### src/rtl/fetch_stage.sv
// Instruction fetch stage: a pointer issues reads, returning words pass through an output register with a one-entry skid buffer.
// Optional build macro FETCH_MISALIGN_TRAP_EN: a misaligned redirect target halts fetch and raises misaligned.
module fetch_stage #(
    parameter int unsigned           ADDR_WIDTH   = 32,
    parameter int unsigned           DATA_WIDTH   = 32,
    parameter logic [ADDR_WIDTH-1:0] RESET_VECTOR = '0
) (
    input  logic                  clk,
    input  logic                  rst,
    output logic [ADDR_WIDTH-1:0] imem_addr,
    input  logic [DATA_WIDTH-1:0] imem_rdata,
    output logic [DATA_WIDTH-1:0] instr,
    output logic [ADDR_WIDTH-1:0] instr_pc,
    output logic                  instr_valid,
    input  logic                  instr_ready,
    input  logic                  pc_src,
    input  logic [ADDR_WIDTH-1:0] imm_op,
    output logic                  misaligned
);

    localparam logic [1:0] ST_RUN   = 2'd0;
    localparam logic [1:0] ST_FLUSH = 2'd1;
    localparam logic [1:0] ST_HALT  = 2'd2;

    logic [1:0]            state_q, state_d;
    logic [ADDR_WIDTH-1:0] fpc_q, fpc_d;
    logic                  infl_q, infl_d;
    logic [ADDR_WIDTH-1:0] infl_pc_q, infl_pc_d;
    logic                  out_valid_q, out_valid_d;
    logic [DATA_WIDTH-1:0] out_instr_q, out_instr_d;
    logic [ADDR_WIDTH-1:0] out_pc_q, out_pc_d;
    logic                  skid_valid_q, skid_valid_d;
    logic [DATA_WIDTH-1:0] skid_instr_q, skid_instr_d;
    logic [ADDR_WIDTH-1:0] skid_pc_q, skid_pc_d;
    logic                  misaligned_q, misaligned_d;

    logic                  issue_c;
    logic                  xfer_c;
    logic                  arrive_c;
    logic                  redirect_c;
    logic                  target_bad_c;
    logic [ADDR_WIDTH-1:0] target_c;

    // Next-state: fetch issue, word placement, redirect and halt.
    always_comb begin
        state_d      = state_q;
        fpc_d        = fpc_q;
        infl_d       = 1'b0;
        infl_pc_d    = infl_pc_q;
        out_valid_d  = out_valid_q;
        out_instr_d  = out_instr_q;
        out_pc_d     = out_pc_q;
        skid_valid_d = skid_valid_q;
        skid_instr_d = skid_instr_q;
        skid_pc_d    = skid_pc_q;
        misaligned_d = misaligned_q;

        issue_c    = ((state_q == ST_RUN) || (state_q == ST_FLUSH)) && !skid_valid_q;
        xfer_c     = out_valid_q && instr_ready;
        arrive_c   = infl_q && (state_q == ST_RUN);
        redirect_c = xfer_c && pc_src;
`ifdef FETCH_MISALIGN_TRAP_EN
        target_c     = out_pc_q + imm_op;
        target_bad_c = |target_c[1:0];
`else
        target_c     = (out_pc_q + imm_op) & ~ADDR_WIDTH'(3);
        target_bad_c = 1'b0;
`endif

        if (issue_c) begin
            fpc_d     = fpc_q + ADDR_WIDTH'(4);
            infl_d    = 1'b1;
            infl_pc_d = fpc_q;
        end
        if (state_q == ST_FLUSH) begin
            state_d = ST_RUN;
        end

        if (redirect_c) begin
            out_valid_d  = 1'b0;
            skid_valid_d = 1'b0;
            infl_d       = 1'b0;
            if (target_bad_c) begin
                state_d      = ST_HALT;
                misaligned_d = 1'b1;
            end else begin
                state_d = ST_FLUSH;
                fpc_d   = target_c;
            end
        end else if (xfer_c) begin
            if (skid_valid_q) begin
                out_instr_d  = skid_instr_q;
                out_pc_d     = skid_pc_q;
                skid_valid_d = arrive_c;
                skid_instr_d = arrive_c ? imem_rdata : skid_instr_q;
                skid_pc_d    = arrive_c ? infl_pc_q : skid_pc_q;
            end else if (arrive_c) begin
                out_instr_d = imem_rdata;
                out_pc_d    = infl_pc_q;
            end else begin
                out_valid_d = 1'b0;
            end
        end else if (arrive_c) begin
            if (!out_valid_q) begin
                out_valid_d = 1'b1;
                out_instr_d = imem_rdata;
                out_pc_d    = infl_pc_q;
            end else if (!skid_valid_q) begin
                skid_valid_d = 1'b1;
                skid_instr_d = imem_rdata;
                skid_pc_d    = infl_pc_q;
            end else begin
                // No room for this word: rewind so it is refetched once the skid drains.
                fpc_d = infl_pc_q;
            end
        end
    end

    always_ff @(posedge clk) begin
        if (rst) begin
            state_q      <= ST_RUN;
            fpc_q        <= RESET_VECTOR;
            infl_q       <= 1'b0;
            infl_pc_q    <= '0;
            out_valid_q  <= 1'b0;
            out_instr_q  <= '0;
            out_pc_q     <= '0;
            skid_valid_q <= 1'b0;
            skid_instr_q <= '0;
            skid_pc_q    <= '0;
            misaligned_q <= 1'b0;
        end else begin
            state_q      <= state_d;
            fpc_q        <= fpc_d;
            infl_q       <= infl_d;
            infl_pc_q    <= infl_pc_d;
            out_valid_q  <= out_valid_d;
            out_instr_q  <= out_instr_d;
            out_pc_q     <= out_pc_d;
            skid_valid_q <= skid_valid_d;
            skid_instr_q <= skid_instr_d;
            skid_pc_q    <= skid_pc_d;
            misaligned_q <= misaligned_d;
        end
    end

    assign imem_addr   = fpc_q;
    assign instr       = out_instr_q;
    assign instr_pc    = out_pc_q;
    assign instr_valid = out_valid_q;
    assign misaligned  = misaligned_q;

endmodule

### config.mk
export PLATFORM = asap7
export DESIGN_NAME = fetch_stage
export DESIGN_NICKNAME = d
export VERILOG_FILES = /design/src/rtl/fetch_stage.sv
export SDC_FILE = /design/constraint.sdc
export NUM_CORES = 1
export LEC_CHECK = 0
export ABC_AREA = 1
export BUFFER_PORTS_ARGS = -buffer_cell BUFx2_ASAP7_75t_R
export CORE_MARGIN = 1.5
export CORE_UTILIZATION = 65
export CORNER = WC
export CTS_CLUSTER_SIZE = 14
export DETAILED_ROUTE_END_ITERATION = 8
export HOLD_SLACK_MARGIN = 6.0
export PLACE_DENSITY_LB_ADDON = 0.15
export SKIP_LAST_GASP = 1
export SLEW_MARGIN = 5
export SYNTH_ARGS = -nofsm -noshare
export SYNTH_HDL_FRONTEND = slang
export SYNTH_SLANG_ARGS = --single-unit
### constraint.sdc
# times in ps, capacitances in fF
create_clock -name clk -period 1140 [get_ports clk]
set_clock_uncertainty 10 [all_clocks]
set_input_delay 114 -clock clk [delete_from_list [all_inputs] [get_ports clk]]
set_output_delay 114 -clock clk [all_outputs]
set_load 3 [all_outputs]
======== Yosys cells after proc, flatten, opt, wreduce, memory -nomap -nowiden ========
Cells that the tools add are included.
storage, ports and cells
  register bits ........................... 196
  bits of input ports ..................... 68
  output and inout port bits .............. 98
operators by class
  add/subtract/negate cells ............... 2
  equality and inequality tests ........... 5
  multiplexer cells ....................... 37
  bitwise gates (word level) .............. 1
  reduce and logical (&&, ||, !) cells .... 16
operators with widths
  kind                     number
  $mux W32                 26
  $add A32 B3 Y32 const B  1
  $add A32 B32 Y32         1
  $mux W1                  11
  $reduce_bool A2 Y1       4
  $ne A2 B2 Y1 const B     3
  $reduce_and A5 Y1        1
  $logic_and A1 B1 Y1      4
  $ne A2 B1 Y1 const B     2
  $reduce_and A4 Y1        1
  $reduce_and A3 Y1        1
  $logic_not A2 Y1         1
  $reduce_and A2 Y1        1
  $reduce_or A2 Y1         1
  $logic_not A1 Y1         1
  $logic_or A1 B1 Y1       1
  $not A1 Y1               1

======== Logic depth before layout (Yosys ltp) ========
Gate-level depths: netlist of the first run.
  depth after elaboration ................. 9
  mapped depth ............................ 12
  depth with buffers taken out ............ 12

======== Worst setup path after synthesis of the first run ========
OpenSTA, ideal clock, no wires.
  path type ............................... input port to flip-flop
  from .................................... input port instr_ready
  to ...................................... register skid_instr_q[25]
  library setup time ...................... 27.6 ps
  arrival ................................. 425.7 ps
  data required time ...................... 1102.4 ps
  setup slack ............................. 676.7 ps
  stages on the path ...................... 9
  cells stage by stage .................... INVx2 NOR2x1 OA21x2 OR3x1 BUFx3 BUFx2 NAND2x1 OA211x2 BUFx2
on the way
  word-level cells in the longest chain between the ends .. 4
ends and longest elaborated chain
  element                                                    line  source
  start, declared                                            15    input logic instr_ready,
  $logic_and A1 B1 Y1 *                                      59    xfer_c = out_valid_q && instr_ready;
  branches (longest 3 deep; another with $reduce_and A5 Y1)  -
  end signal, assigned                                       141   skid_instr_q <= skid_instr_d;
  end, declared                                              33    logic [DATA_WIDTH-1:0] skid_instr_q, skid_instr_d;
Every way passes the cells marked *.
A chain may end at the register's enable or synchronous reset.

======== Worst setup path in the final report of the first run ========
  from .................................... register skid_valid_q
  to ...................................... register out_pc_q[20], in the netlist instr_pc[20]
on the way
  word-level cells in the longest chain between the ends .. 2
ends and longest elaborated chain
  element                                                          line  source
  start, declared                                                  32    logic skid_valid_q, skid_valid_d;
  start signal, assigned                                           140   skid_valid_q <= skid_valid_d;
  $reduce_bool A2 Y1 (no line) / $mux W32 (equally long branches)  -
  $reduce_and A4 Y1 (no line) / $mux W32 (equally long branches)   -
  end signal, assigned                                             139   out_pc_q <= out_pc_d;
  end, declared                                                    31    logic [ADDR_WIDTH-1:0] out_pc_q, out_pc_d;
Parallel ways exist; a longest one is shown, timed or not.

==> impl_results.md, run 1 <==
* Share of the synthesized area in compound gates (AO/OA/AOI/OAI) at 0.286
* Max FO, Critical Path at 72
* Die boundary width at 21.0 um
* Number of buffers added by the clock tree synthesis step at 17
* Post-synthesis xor/xnor area fraction at 0.0428
* Library cells used by synthesis at 37
* Critical Path Slowest Stage Cell: DFFHQNx3_ASAP7_75t_R
* Yosys warning total at 1
* Mapped Cells at 1890
* Fraction of the core area covered by cells at the end of the flow at 0.678
* Critical path startpoint category: register
* Slowest stage delay, CP at 172 ps
* Std-Cell Rows at 66
* Area of the multi-input gates at 124 um2
* Number of vias after detailed routing at 15200
* Effective utilization at floorplan at 0.659
* Total global routing track utilization at 0.124
* Final ANT Viol Nets at 0
* Clock sink count at 196
* Fillers at 1772
* Count of endpoints failing setup in the final report at 0
* Number of DRC markers after the initial detailed-route iteration at 367
* Die Span Y at 21.0 um
* Post-synthesis sequential element count at 196
* Time the worst path needs with I/O delays and setup at 758 ps
* Number of global-route vias before repair at 13700
* Worst-Margin Slew at 291 ps
* Fmax achieved at 1320 MHz
* Leading cell type in the layout, fill and taps excluded: NAND2x1_ASAP7_75t_R
* Area share of and/or/nand/nor cells after synthesis at 0.260
* Detailed-route vias per instance at 7.59
* Maximum level of the CTS H-tree at 4
* Leakage power at 2660 nW
* Die area at 442 um2
* M4 wire length at 496 um
* Signal arrival time at the worst endpoint at 852 ps
* Routed wire length on M3 at 2200 um
* Number of top-level design ports at 166
* Sum of routed wire segments on M2 at 1710 um
* Hold violation count in the final report at 0
* Nets in the synthesized netlist at 1958
* Final global-route overflow total at 0
* Global-route wire length before repair at 7050 um
* Ratio of final minimum period to clock period at 0.664
* Total power of the final layout at 0.446 mW
* Worst EP required at 1234 ps
* Final RePlAce weighted congestion at 0.598
* Total power density per cell area at 2050 nW/um2
* CTS max path bufs at 2
* Post-CTS Setup Bufs at 0
* Headroom to the max-slew limit at 0.0903
* Dpl cells at 1967
* Top FF cell, synth: DFFHQNx1_ASAP7_75t_R
* Leading cell types in the layout, fill and taps excluded: NAND2x1_ASAP7_75t_R, INVx1_ASAP7_75t_R, DFFHQNx1_ASAP7_75t_R, BUFx2_ASAP7_75t_R, NOR2x1_ASAP7_75t_R
* Sequential area share after synthesis at 0.271
* Maximum number of pins on one net before global-route repair at 110
* Proportion of layout cells with a drive suffix above 1 at 0.320
* Clock insertion delay at the later pin of the skew report at 131 ps
* Syn avg cell area at 0.112 um2
* Total wire length after detailed routing at 4540 um
* Netlist area before placement at 211 um2
* ANT cells at 0
* DP HPWL at 3430 um
* Hold Buf Count CTS at 0
* TritonRoute pass-1 iters at 4
* TritonCTS clock tree: done
* Crit Path Category: reg2reg
* Net count, final at 1922
* Register Area at 57.2 um2
* Cell-by-cell trace of the critical path: INVx2 > AND3x1 > OA21x2 > BUFx5 > OA211x2
* Class of the most critical hold timing path: in2reg
* Area overhead of the layout relative to synthesis at 2.99%
* Maximum capacitance violations at 0
* Async set-reset flop share out of synthesis at 0
* Combinational family with the most area after synthesis: compound AO/OA/AOI/OAI gates
* # resized after CTS at 0
* Result of the run: finished, final reports clean
* Count of input and output buffers at 164
* Total count of max-transition violations in the final report at 0
* Area share of fa/ha/maj cells after synthesis at 0
* IR drop worst, VDD at 0.00118 V
* Final hold slack at 22.3 ps
* WL per Instance at 2.27 um
* Post-CTS clock slew at the launch and capture registers of the worst setup and hold paths at 30 ps
* Core area at 320 um2
* Post-route setup TNS at 0 ps
* Endpoint type of the worst setup path: register
* RSZ-0062 raised after global routing: false
* Residual DRC at 0
* Root Driver: BUFx4_ASAP7_75t_R
* Final instance count without filler cells at 1999
synthesized netlist by cell type, types with 7 or more instances:
library cell / number / share of area
NAND2x1_ASAP7_75t_R: 280 / 0.12
INVx1_ASAP7_75t_R: 247 / 0.051
BUFx2_ASAP7_75t_R: 208 / 0.072
DFFHQNx1_ASAP7_75t_R: 196 / 0.27
NOR2x1_ASAP7_75t_R: 141 / 0.058
OA211x2_ASAP7_75t_R: 134 / 0.074
OA21x2_ASAP7_75t_R: 130 / 0.063
AOI21x1_ASAP7_75t_R: 114 / 0.063
OAI21x1_ASAP7_75t_R: 103 / 0.057
OR3x1_ASAP7_75t_R: 74 / 0.031
AO21x1_ASAP7_75t_R: 43 / 0.018
XOR2x2_ASAP7_75t_R: 31 / 0.024
AND3x1_ASAP7_75t_R: 29 / 0.012
AND2x2_ASAP7_75t_R: 23 / 0.0095
INVx2_ASAP7_75t_R: 22 / 0.0061
XNOR2x2_ASAP7_75t_R: 22 / 0.017
BUFx3_ASAP7_75t_R: 15 / 0.0062
NOR3x1_ASAP7_75t_R: 14 / 0.011
NAND2x2_ASAP7_75t_R: 10 / 0.0069
NAND3x1_ASAP7_75t_R: 9 / 0.0068
NOR2x2_ASAP7_75t_R: 7 / 0.0048
logic make-up (layout without fill, tap and decap cells):
family / count (synthesis) / in the layout
and+or+nand+nor: 595 / 595
other: 1 / 1
DFF: 196 / 196
buffers and inverters: 502 / 479
AOI/OAI and AO/OA: 540 / 540
xor gates and xnor gates: 56 / 56
state kept, by name (all words and copies together), names as in the netlist:
| register | cells |
|---|---|
| skid_instr_q | 32 |
| instr | 32 |
| state_q | 1 |
| imem_addr | 32 |
| infl_q | 1 |
| infl_pc_q | 32 |
| instr_valid | 1 |
| skid_valid_q | 1 |
| skid_pc_q | 32 |
| instr_pc | 32 |
layer usage:
layer  global-route usage  part of all wire
M3                  0.249              0.49
M5                 0.0258             0.028
M7                      0                 0
M6                      0                 0
M2                  0.298              0.38
M4                 0.0306              0.11
path summary, 6_finish.rpt:
path / start / endpoint / slack [ps] / cells past startpoint
max: skid_valid_q / instr_pc[20] / 382 / 5
min reg2reg: imem_addr[0] / infl_pc_q[0] / 94 / 2
min: rst / infl_pc_q[18] / 22 / 2
max reg2reg: skid_valid_q / instr_pc[20] / 382 / 5
through the flow:
| step | worst slack, ps | area, um2 |
|---|---|---|
| 2_1_floorplan | 677 | 211 |
| 3_3_place_gp | 415 | 211 |
| 3_5_place_dp | 405 | 211 |
| 4_1_cts | 401 | 217 |
| 5_1_grt | 370 | 217 |
| 6_report | 382 | 217 |
power breakdown:
| group | switching [mW] | total, mW | internal, mW |
|---|---|---|---|
| Sequential | 0.00906 | 0.186 | 0.176 |
| Clock | 0.0685 | 0.135 | 0.0663 |
| Combinational | 0.0728 | 0.125 | 0.0504 |
| Total | 0.150 | 0.446 | 0.293 |
final cells by class:
type	count	area share
timing repair buffer	175	0.0595
clock buffer	20	0.0190
multi-input combinational	1191	0.571
tap	132	0.0177
tie	1	0.000201
inverter	272	0.0569
sequential	196	0.263
clock inverter	12	0.0123
critical path: cells and delay by family, from the launching register on:
family	cells	cell delay [ps]
DFF	1	172
buffers and inverters	2	228
AOI/OAI and AO/OA	2	191
and+or+nand+nor	1	66
No activity file was read; power rests on OpenSTA's default activity.
==> run 2: changes to the inputs <==
CORE_UTILIZATION = 61   (was 65)
clock period = 730 ps   (was 1140 ps; I/O delays follow)
==> impl_results.md, run 2 (synthesis gave the netlist of run 1 again) <==
* Result of the run: finished, final reports clean
* Min-Delay Path Depth at 3 (+1)
* IR drop worst, VDD at 0.00165 V (+40%)
* Count of input and output buffers at 164 (unchanged)
* Worst EP required at 821 ps (-414 ps)
* Register Area at 57.2 um2 (unchanged)
* Dpl cells at 1978 (+0.56%)
* Reg2Reg Capture Point: imem_addr[31]
* DP HPWL at 3580 um (+4.1%)
* Core area at 341 um2 (+6.4%)
* Cell-by-cell trace of the critical path: INVx2 > BUFx3 > NAND2x2 > INVx1 > AO32x1 > OAI21x1 > AOI21x1
* Final instance count without filler cells at 2072 (+3.7%)
* Count of endpoints failing setup in the final report at 0 (unchanged)
* Maximum level of the CTS H-tree at 4 (unchanged)
* Effective utilization at floorplan at 0.619 (-0.0398)
* Final Worst Setup Slack at 141 ps (-242 ps)
* TritonRoute pass-1 iters at 4 (unchanged)
* Total wire length after detailed routing at 4750 um (+4.7%)
* Die area at 467 um2 (+5.6%)
* Std-Cell Rows at 68 (+3.0%)
* RSZ-0062 raised after global routing: false
* Fraction of the core area covered by cells at the end of the flow at 0.650 (-0.0286)
* Headroom to the max-slew limit at 0.102 (+0.0121)
* Number of global-route vias before repair at 13900 (+1.6%)
* Final global-route overflow total at 0 (unchanged)
* Post-route setup TNS at 0 ps (unchanged)
* Time the worst path needs with I/O delays and setup at 589 ps (-168 ps)
* Maximum capacitance violations at 0 (unchanged)
* Proportion of layout cells with a drive suffix above 1 at 0.345 (+0.0242)
* Post-route cell area at 222 um2 (+2.0%)
* Min-Delay Endpoint: skid_instr_q[0]
* Number of top-level design ports at 166 (unchanged)
* Worst-Margin Slew at 287 ps (-3.88 ps)
* Residual DRC at 0 (unchanged)
* Die Span Y at 21.6 um (+2.8%)
* Net count, final at 1992 (+3.6%)
* Critical Path Slowest Stage Cell: DFFHQNx3_ASAP7_75t_R
* Post-CTS Setup Bufs at 0 (unchanged)
* Total power density per cell area at 3060 nW/um2 (+49%)
* Die boundary width at 21.6 um (+2.8%)
* Max FO, Critical Path at 38 (-47%)
* Leading cell types in the layout, fill and taps excluded: NAND2x1_ASAP7_75t_R, INVx1_ASAP7_75t_R, BUFx2_ASAP7_75t_R, DFFHQNx1_ASAP7_75t_R, NOR2x1_ASAP7_75t_R
* Maximum number of pins on one net before global-route repair at 90 (-18%)
* Post-placement worst setup slack at 152 ps (-253 ps)
* Fillers at 1936 (+9.3%)
* Endpoint type of the worst setup path: register
* R2R setup slack at 141 ps (-242 ps)
* Number of DRC markers after the initial detailed-route iteration at 345 (-6.0%)
* CTS max path bufs at 2 (unchanged)
* Startpoint of the most critical hold path: imem_rdata[0]
* Post-CTS clock slew at the launch and capture registers of the worst setup and hold paths at 28 ps (about the same)
* Crit Path Category: reg2reg
* Fmax achieved at 1700 MHz (+29%)
* Global-route wire length before repair at 7330 um (+4.0%)
* Class of the most critical hold timing path: in2reg
* Area overhead of the layout relative to synthesis at 5.00%
* Leakage power at 2730 nW (+2.4%)
* Root Driver: BUFx4_ASAP7_75t_R
* Detailed-route vias per instance at 7.49 (-1.4%)
* Hold violation count in the final report at 0 (unchanged)
* Ratio of final minimum period to clock period at 0.807 (+0.143)
* Clock sink count at 196 (unchanged)
* Leading cell type in the layout, fill and taps excluded: NAND2x1_ASAP7_75t_R
* Placement-stage cell area at 212 um2 (+0.48%)
* Combined buffer and inverter count along the critical path at 3 (+1)
* Number of vias after detailed routing at 15500 (+2.2%)
* TritonCTS clock tree: done
* Critical path startpoint category: register
* Total count of max-transition violations in the final report at 0 (unchanged)
* Total global routing track utilization at 0.123 (-0.00156)
* Number of buffers added by the clock tree synthesis step at 17 (unchanged)
* Final RePlAce weighted congestion at 0.588 (-1.7%)
* Final ANT Viol Nets at 0 (unchanged)
* Area of the multi-input gates at 124 um2 (unchanged)
* Signal arrival time at the worst endpoint at 680 ps (-172 ps)
* WL per Instance at 2.29 um (+0.99%)
* Family with the most delay on the worst path: buffers and inverters
* # resized after CTS at 0 (unchanged)
* Slowest stage delay, CP at 166 ps (-6 ps)
* Clock insertion delay at the later pin of the skew report at 131 ps (about the same)
* ANT cells at 0 (unchanged)
* Start of the worst register-to-register path: skid_valid_q
* Reg2reg path depth at 7 (+2)
## run 2: power by group
part	internal [mW]	switching (mW)
Combinational	0.0816	0.116
Sequential	0.276	0.0142
Clock	0.0925	0.0954
## run 2: per-layer routing
metal	GRT usage	vias to the layer above	wire length (um)
M1	-	6071	-
M2	0.305	8326	1860
M3	0.242	982	2300
M4	0.0266	130	474
M5	0.0230	0	110
M6	0	0	0
M7	0	-	0
## run 2: what timing repair did
item,4_1_cts,5_1_grt
hold buffers,48,15
endpoints found under the setup margin,0,0
hold endpoints to repair,41,15
## run 2: area by class of cell
| cell class | instances | share of cell area |
|---|---|---|
| Clock buffer | 23 | 0.0182 |
| Clock inverter | 8 | 0.00631 |
| Inverter | 272 | 0.0558 |
| Multi-Input combinational cell | 1191 | 0.560 |
| Sequential cell | 196 | 0.258 |
| Tap cell | 136 | 0.0179 |
| Tie cell | 1 | 0.000197 |
| Timing Repair Buffer | 245 | 0.0832 |
## run 2: worst max-delay path by stage
stage / startpoint / endpoint / slack (ps) / depth (start not counted)
2_1_floorplan: instr_pc[9] / imem_addr[15] / 287 / 8
3_5_place_dp: skid_valid_q / imem_addr[13] / 152 / 7
3_3_place_gp: skid_valid_q / imem_addr[13] / 161 / 7
4_1_cts: skid_valid_q / imem_addr[13] / 143 / 7
5_1_grt: skid_valid_q / imem_addr[13] / 114 / 7
6_report: skid_valid_q / imem_addr[31] / 141 / 7
## run 2: worst reg2reg max path, stage by stage (launching register included)
cell	delay, ps
DFFHQNx3_ASAP7_75t_R	166
INVx2_ASAP7_75t_R	32
BUFx3_ASAP7_75t_R	104
NAND2x2_ASAP7_75t_R	71
INVx1_ASAP7_75t_R	79
AO32x1_ASAP7_75t_R	59
OAI21x1_ASAP7_75t_R	18
AOI21x1_ASAP7_75t_R	23
## run 2: through the flow
step,hold WS [ps],total power [mW]
5_1_grt,6.09,0.698
6_report,13.0,0.679
3_3_place_gp,96.9,0.492
2_1_floorplan,93.9,0.473
3_5_place_dp,96.1,0.494
4_1_cts,6.04,0.679
